File: src/rtl/uart_pkg.sv
// Definitions shared by the UART-side blocks: FSM state encoding and
// a pointer-width helper for power-of-two buffers.
package uart_pkg;

  typedef enum logic [1:0] {
    ST_IDLE = 2'd0,
    ST_SEND = 2'd1,
    ST_HOLD = 2'd2
  } tx_state_e;

  // Address width for a buffer of the given depth; a 1-entry buffer still needs one bit.
  function automatic int ptr_width(input int depth);
    return (depth > 1) ? $clog2(depth) : 1;
  endfunction

endpackage

File: src/rtl/fifo_ram.sv
// Depth x W storage array: synchronous write, combinational read.
// Contents are deliberately not reset.
module fifo_ram #(
  parameter int W     = 8,
  parameter int Depth = 16,
  parameter int AW    = 4
) (
  input  logic          clk,
  input  logic          we,
  input  logic [AW-1:0] waddr,
  input  logic [W-1:0]  wdata,
  input  logic [AW-1:0] raddr,
  output logic [W-1:0]  rdata
);

  logic [W-1:0] mem_q [Depth];

  always_ff @(posedge clk) begin
    if (we) begin
      mem_q[waddr] <= wdata;
    end
  end

  assign rdata = mem_q[raddr];

endmodule

File: src/rtl/tx_fifo.sv
// Transmit-side word buffer: circular store plus a three-state issue FSM
// that hands one word at a time to the serializer.
module tx_fifo
  import uart_pkg::*;
#(
  parameter int W      = 8,
  parameter int Depth  = 16,
  parameter int Wcount = $clog2(Depth) + 1
) (
  input  logic              CLK,
  input  logic              RST,
  input  logic [W-1:0]      IN,
  input  logic              WE,
  output logic              FULL,
  output logic              EMPTY,
  output logic [Wcount-1:0] LEVEL,
  output logic              OVF,
  output logic [W-1:0]      OUT,
  output logic              OE,
  input  logic              RDY,
  output tx_state_e         dbg_state
);

  localparam int PW = ptr_width(Depth);
  localparam logic [PW-1:0]     PTR_ONE  = PW'(1);
  localparam logic [Wcount-1:0] LVL_ONE  = Wcount'(1);
  localparam logic [Wcount-1:0] LVL_FULL = Wcount'(Depth);

  logic [PW-1:0]     wp_q, wp_d, rp_q, rp_d;
  logic [Wcount-1:0] level_q, level_d;
  logic              ovf_q, ovf_d;
  logic              oe_q, oe_d;
  logic [W-1:0]      out_q, out_d;
  tx_state_e         state_q, state_d;
  logic [W-1:0]      rd_data;
  logic              push, pop;

  fifo_ram #(
    .W    (W),
    .Depth(Depth),
    .AW   (PW)
  ) u_ram (
    .clk  (CLK),
    .we   (push),
    .waddr(wp_q),
    .wdata(IN),
    .raddr(rp_q),
    .rdata(rd_data)
  );

  assign FULL  = (level_q == LVL_FULL);
  assign EMPTY = (level_q == '0);

  // Handshake: a pop happens only in IDLE with RDY high; OE then pulses for
  // exactly one cycle with OUT valid, and RDY is ignored through SEND and HOLD
  // so the transmitter's one-cycle RDY drop can never cause a second issue.
  assign push = WE && !FULL;
  assign pop  = (state_q == ST_IDLE) && !EMPTY && RDY;

  always_comb begin
    wp_d    = wp_q;
    rp_d    = rp_q;
    level_d = level_q;
    ovf_d   = ovf_q | (WE & FULL);
    oe_d    = 1'b0;
    out_d   = out_q;
    state_d = state_q;

    if (push) wp_d = wp_q + PTR_ONE;
    if (pop)  rp_d = rp_q + PTR_ONE;

    case ({push, pop})
      2'b10:   level_d = level_q + LVL_ONE;
      2'b01:   level_d = level_q - LVL_ONE;
      default: level_d = level_q;
    endcase

    case (state_q)
      ST_IDLE: begin
        if (pop) begin
          out_d   = rd_data;
          oe_d    = 1'b1;
          state_d = ST_SEND;
        end
      end
      ST_SEND: state_d = ST_HOLD;
      ST_HOLD: state_d = ST_IDLE;
      default: state_d = ST_IDLE;
    endcase
  end

  always_ff @(posedge CLK or posedge RST) begin
    if (RST) begin
      wp_q    <= '0;
      rp_q    <= '0;
      level_q <= '0;
      ovf_q   <= 1'b0;
      oe_q    <= 1'b0;
      out_q   <= '0;
      state_q <= ST_IDLE;
    end else begin
      wp_q    <= wp_d;
      rp_q    <= rp_d;
      level_q <= level_d;
      ovf_q   <= ovf_d;
      oe_q    <= oe_d;
      out_q   <= out_d;
      state_q <= state_d;
    end
  end

  assign LEVEL     = level_q;
  assign OVF       = ovf_q;
  assign OE        = oe_q;
  assign OUT       = out_q;
  assign dbg_state = state_q;

endmodule

File: config.mk
export PLATFORM = ihp-sg13g2
export DESIGN_NAME = tx_fifo
export DESIGN_NICKNAME = d
export VERILOG_FILES = /design/src/rtl/uart_pkg.sv /design/src/rtl/fifo_ram.sv /design/src/rtl/tx_fifo.sv
export SDC_FILE = /design/constraint.sdc
export NUM_CORES = 1
export LEC_CHECK = 0
export ABC_AREA = 1
export ABC_CLOCK_PERIOD_IN_PS = 2200
export BUFFER_PORTS_ARGS = -buffer_cell sg13g2_buf_2
export CORE_MARGIN = 24
export CORE_UTILIZATION = 55
export CTS_CLUSTER_SIZE = 6
export DETAILED_ROUTE_END_ITERATION = 7
export PLACE_DENSITY = 0.75
export SYNTH_ARGS = -nofsm -noshare
export SYNTH_HDL_FRONTEND = slang
export SYNTH_SLANG_ARGS = --single-unit
File: constraint.sdc
create_clock -name CLK -period 2.2 [get_ports CLK]
set_clock_uncertainty 0.05 [all_clocks]
set_input_delay 0.44 -clock CLK [delete_from_list [all_inputs] [get_ports CLK]]
set_output_delay 0.44 -clock CLK [all_outputs]
set_load 0.1 [all_outputs]
==> results by group, run 1 <==
CTS
  • Total CTS buffers: 49
  • Clk sinks: 153
  • Hold_buf cts: 0
  • Worst skew pair latency: 0.37 ns
  • Root buffer cell: buf_8
  • Worst-path clk slew: 0.03 ns
  • Clk buf depth: 3
  • CTS tree: done
  • Buffer count from post-CTS setup fixing: 0
  • H-tree depth: 5
  • Cts repair resizes: 0

Setup path
  • Crit path buf inv count: 3
  • Most used cell, CP: a21oi_1
  • Worst R2R Path Depth: 10
  • CP arrival: 1.88 ns
  • Crit Path Category: reg -> reg
  • CP max FO: 8
  • Req. time, crit path: 2.39 ns
  • RR Startpoint: rp_q[1]
  • R2R Setup Slk: 0.51 ns
  • CP peak stage delay: 0.26 ns
  • Critical path capture point type: flop
  • CP max stage cell: dfrbpq_1
  • Crit-path leading delay family: buffers and inverters
  • Startpoint Class: flop
  • Worst R2R End: OUT[2]
  • Worst-path cell chain: inv_1, nor2_1, buf_1, buf_1, a22oi_1, o21ai_1, a21oi_1, nor2_1, a21oi_1, a21oi_1

Job
  • Number of max-cap violations: 0

STA
  • Worst Setup Slack, final: 0.511 ns
  • Endpoints failing setup: 0
  • Slew headroom: 87.6%
  • RSZ-0062 raised after global routing: no
  • Setup_tns: 0 ns
  • Slew @ Worst Pin: 0.312 ns
  • Final Max Tran Viols: 0
  • Final worst-path cycle share: 76.8%
  • F_max: 0.592 GHz
  • Fin Hold WS: 0.199 ns
  • Final Hold Viols: 0
  • Max-fanout violation count: 1
  • Tmin final: 1.69 ns

Floorplan
  • Tapcell Cnt: 0
  • Die height: 201 um
  • Io pins: 31
  • Core area: 22400 sq um
  • Die area: 40200 sq um
  • Initial core utilization: 57.0%
  • Count of standard-cell rows: 39
  • Die W: 201 um

Placed design
  • Buffers on Ports: 30
  • Post-Place Cells: 959
  • Placed wire-length estimate: 18700 um
  • Routability Congestion: 0.519
  • Place WS: 0.496 ns

Routing
  • Metal4 wire length: 1060 um
  • Drt via density: 5.80
  • DR vias: 5892
  • DRT Metal2 WL: 13100 um
  • Metal3 WL: 10800 um
  • DRT Pass-1 Iters: 5
  • Drt initial violations: 257
  • DRT antenna net count: 0
  • Remaining DRCs: 0
  • Final WL: 24900 um
  • Drt wl/cell: 24.6 um

Global routing
  • Initial antenna violation count: 0
  • First-pass GRT wire length: 39300 um
  • Largest net degree at the start of global routing: 17
  • Vias in the first global route: 5990
  • Total GRT Usage: 8.50%
  • Total gr overflow: 0

Synthesis
  • Dominant synthesized flop cell: dfrbpq_1
  • Yosys top cell area share: 58.6%
  • Cells after Synth: 774
  • Distinct cell type count after synthesis: 26
  • Seq cells post-synth: 153
  • Cell area after synthesis: 12800 sq um
  • Register area share after synthesis: 58.6%
  • Syn Area/Cell: 16.5 sq um
  • Area leader, netlist: dfrbpq_1
  • Synth warnings: 1
  • Synth top area cells: dfrbpq_1 (59%), o21ai_1 (9.8%), nand2_1 (8.8%), nand3_1 (4.3%), a21oi_1 (3.4%)

Min path
  • Hold EP: u_ram.mem_q[13][6]
  • Hold Crit Depth: 3
  • Min-delay src: IN[6]
  • Hold/Removal Path Class: in -> reg

Final layout
  • Finished Layout Cells: 1015
  • Final nets: 1022
  • Share of post-route cells with drive strength above 1: 9.95%
  • Area Overhead vs Synth: 22.7%
  • Ant. Diodes: 0

Run status
  • Outcome: finished with violations
  • Failing checks: fanout limit

Power
  • Power Dens Cells: 773 nW/um^2
  • VDD IR-drop max: 17300 uV
  • Leakage: 528 nW
## report_power, final
part           internal [mW]  switching (mW)
clock network           2.16           0.950
registers               5.48           0.467
logic                   1.03            2.04
## cells in the mapped netlist, types with 11 or more instances
library cell / instances
a21oi_1: 48
a22oi_1: 15
buf_1: 37
buf_2: 11
dfrbpq_1: 153
inv_1: 37
nand2_1: 155
nand2_2: 11
nand2b_1: 41
nand3_1: 60
nor2_1: 26
o21ai_1: 138
xnor2_1: 11
## through the flow
step                utilization, %  power, mW  area (sq um)
global placement              63.1       8.88         14200
CTS                           70.0       12.1         15700
finish                        70.0       12.1         15700
global route                  70.0       12.7         15700
floorplan                        -       8.12         13700
detailed placement            63.1       9.00         14200
## how the worst max path moves through the flow
| stage | start | end | slack [ns] | cells after the start |
|---|---|---|---|---|
| final | rp_q[1] | OUT[2] | 0.51 | 10 |
| after global routing | rp_q[1] | OUT[2] | 0.30 | 10 |
| after CTS | rp_q[1] | OUT[2] | 0.50 | 10 |
| after detailed placement | WE | u_ram.mem_q[15][0] | 0.50 | 9 |
| after global placement | WE | u_ram.mem_q[15][4] | 0.57 | 9 |
| after floorplan | LEVEL[0] | LEVEL[4] | 0.59 | 12 |
## layout by cell type, fill, tap and decap left out
cell type	n
a21o_1	8
a21oi_1	48
a221oi_1	2
a22oi_1	15
and2_1	1
buf_1	77
buf_16	16
buf_2	30
buf_8	33
dfrbpq_1	153
inv_1	44
inv_2	2
nand2_1	155
nand2_2	11
nand2b_1	41
nand3_1	60
nand4_1	1
nor2_1	26
nor2_2	4
nor2b_1	3
nor2b_2	3
nor3_1	2
nor3_2	2
o21ai_1	138
tiehi	128
xnor2_1	11
xor2_1	1
## cell families (layout without fill, tap and decap cells)
logic type | Yosys count | count (layout) | share of synthesized area, %
AOI/OAI and AO/OA | 211 | 211 | 15.5
xor gates and xnor gates | 12 | 12 | 1.36
buffers and inverters | 88 | 202 | 4.75
DFF | 153 | 153 | 58.6
other | 1 | 128 | 0.0567
and+or+nand+nor | 309 | 309 | 19.8
## layer usage
| metal | part of all wire, % | GRT usage, % | vias to the layer above |
|---|---|---|---|
| Metal4 | 4.2 | 0.378 | 2 |
| Metal3 | 43 | 13.2 | 166 |
| Metal5 | 0.020 | 0 | - |
| Metal2 | 53 | 21.4 | 2669 |
| Metal1 | - | - | 3055 |
## state kept, by name, indices dropped and copies added (netlist names)
name and count:
LEVEL 5, OE 1, OUT 8, OVF 1, dbg_state 2, rp_q 4, u_ram.mem_q 128, wp_q 4
## layout make-up
type / instances / area, sq um
sequential: 153 / 7500
fill: 1032 / 6730
multi-input combinational: 532 / 4680
clock buffer: 49 / 1500
tie: 128 / 929
timing repair buffer: 107 / 831
inverter: 39 / 216
clock inverter: 7 / 38.1
## worst register-to-register path, delay by kind of cell, from the launching register on
family | cells | stage delay (ns)
compound gates | 5 | 0.39
simple gates | 2 | 0.25
buf+inv | 3 | 0.62
flops | 1 | 0.26
Note: power is estimated with default switching activity, not from simulation.
==> run 2, diff against run 1 <==
- ABC_CLOCK_PERIOD_IN_PS: 2200 -> 1400
- CORE_UTILIZATION: 55 -> 54
- PLACE_DENSITY: 0.75 -> 0.76
- clock period: 2.2 -> 1.4 ns (I/O delays scaled with it)
==> results by group, run 2 (same netlist as run 1, synthesis figures left out) <==
Global routing
  • Total GRT Usage: 8.17%
  • First-pass GRT wire length: 39200 um
  • Vias in the first global route: 6029
  • Total gr overflow: 0
  • Initial antenna violation count: 0
  • Largest net degree at the start of global routing: 17

Routing
  • Remaining DRCs: 0
  • Drt initial violations: 351
  • Drt wl/cell: 23.8 um
  • DR vias: 5999
  • Final WL: 25100 um
  • Drt via density: 5.68
  • DRT Pass-1 Iters: 4
  • DRT antenna net count: 0

STA
  • Final worst-path cycle share: 95.9%
  • Endpoints failing setup: 0
  • Final Max Tran Viols: 0
  • Worst Setup Slack, final: 0.0569 ns
  • RSZ-0062 raised after global routing: yes
  • Max-fanout violation count: 1
  • F_max: 0.745 GHz
  • Slew headroom: 89.1%
  • Slew @ Worst Pin: 0.272 ns
  • Fin Hold WS: 0.0356 ns
  • Final Hold Viols: 0
  • Tmin final: 1.34 ns

Setup path
  • Worst-path cell chain: buf_1, nand2_1, inv_1, buf_8, buf_1, nand2_1, nand3_1, nand3_1, a21oi_1, a21o_1
  • Startpoint Class: flop
  • CP max FO: 8
  • Req. time, crit path: 1.60 ns
  • CP max stage cell: dfrbpq_1
  • Crit path buf inv count: 4
  • Crit Path Category: reg -> reg
  • Crit-path leading delay family: buffers and inverters
  • CP peak stage delay: 0.21 ns
  • Critical path capture point type: flop
  • CP arrival: 1.55 ns

Final layout
  • Largest register FFs: 128
  • Share of post-route cells with drive strength above 1: 15.0%
  • Top reg by flops: u_ram.mem_q
  • Ant. Diodes: 0
  • Final core occ: 70.3%
  • Area Overhead vs Synth: 27.6%
  • Most common cell after layout, fill and taps aside: nand2_1
  • Final nets: 1063
  • Area of the multi-input gates: 4700 sq um
  • Register area: 7510 sq um
  • Final Instance Area: 16300 sq um
  • Fillers: 1078
  • Most frequent cells in the layout: nand2_1 (151), dfrbpq_1 (146), o21ai_1 (138), tiehi (128), buf_1 (74)

Power
  • VDD IR-drop max: 15600 uV
  • Power Dens Cells: 1190 nW/um^2
  • Leakage: 548 nW
  • Overall Power: 19.5 mW

Placed design
  • Routability Congestion: 0.502
  • Buffers on Ports: 30
  • Place WS: 0.0328 ns
  • Instance area at placement: 14600 sq um
  • Placed wire-length estimate: 18400 um

CTS
  • Clk buf depth: 3
  • Total CTS buffers: 49
  • Root buffer cell: buf_8
  • Worst skew pair latency: 0.37 ns
  • CTS tree: done
  • H-tree depth: 5
  • Worst-path clk slew: 0.02 ns
  • Hold_buf cts: 0
  • Clk sinks: 153

Floorplan
  • Die area: 40800 sq um
  • Io pins: 31
  • Die height: 202 um
  • Die W: 202 um
  • Initial core utilization: 55.1%
  • Core area: 23200 sq um
  • Tapcell Cnt: 0
  • Count of standard-cell rows: 40

Run status
  • Failing checks: fanout limit
  • Outcome: finished with violations

Min path
  • Hold/Removal Path Class: in -> reg

Job
  • Number of max-cap violations: 0
run 2: worst paths after layout:
kind                              start  depth (start not counted)            endpoint  slack, ns
max reg2reg                     rp_q[1]                         10              OUT[6]       0.06
min in group asynchronous           RST                          2            LEVEL[0]       0.19
max in group asynchronous           RST                          3              OUT[5]       0.84
min                               IN[5]                          3  u_ram.mem_q[13][5]       0.04
min reg2reg                dbg_state[1]                          1        dbg_state[1]       0.20
max                             rp_q[1]                         10              OUT[6]       0.06
run 2: per-layer routing:
layer	global-route usage, %	up-vias	wire length [um]
Metal5	0	-	37
Metal4	0.0106	2	794
Metal3	12.7	145	11000
Metal2	20.8	2703	13300
Metal1	-	3149	-
run 2: final cells by class:
class                   count  area share (%)
clock buffers              49            9.21
clock inverters             7           0.233
inverters                  39            1.33
multi-input cells         532            28.8
flip-flops and latches    153            46.0
tie cells                 128            5.69
repair buffers            148            8.75
run 2: worst register-to-register path, stage delays in order (launching register included):
cell and delay (ns):
dfrbpq_1 0.21, buf_1 0.11, nand2_1 0.06, inv_1 0.08
buf_8 0.11, buf_1 0.13, nand2_1 0.07, nand3_1 0.06
nand3_1 0.13, a21oi_1 0.13, a21o_1 0.10
run 2: through the flow:
step,cells,setup TNS [ns]
2_1_floorplan,901,-0.0231
3_3_place_gp,990,0
3_5_place_dp,990,0
4_1_cts,1050,0
5_1_grt,1056,-0.580
6_report,1056,0
run 2: repair_timing:
action	4_1_cts	5_1_grt
setup endpoints to repair	3	82
setup buffers	4	6
resized for setup	2	16
pin swaps	1	4
run 2: power breakdown:
| group | internal, mW | switching [mW] | total (mW) |
|---|---|---|---|
| combinational | 1.96 | 3.34 | 5.30 |
| sequential | 8.63 | 0.696 | 9.32 |
| clock | 3.40 | 1.48 | 4.88 |
| total | 14.0 | 5.51 | 19.5 |
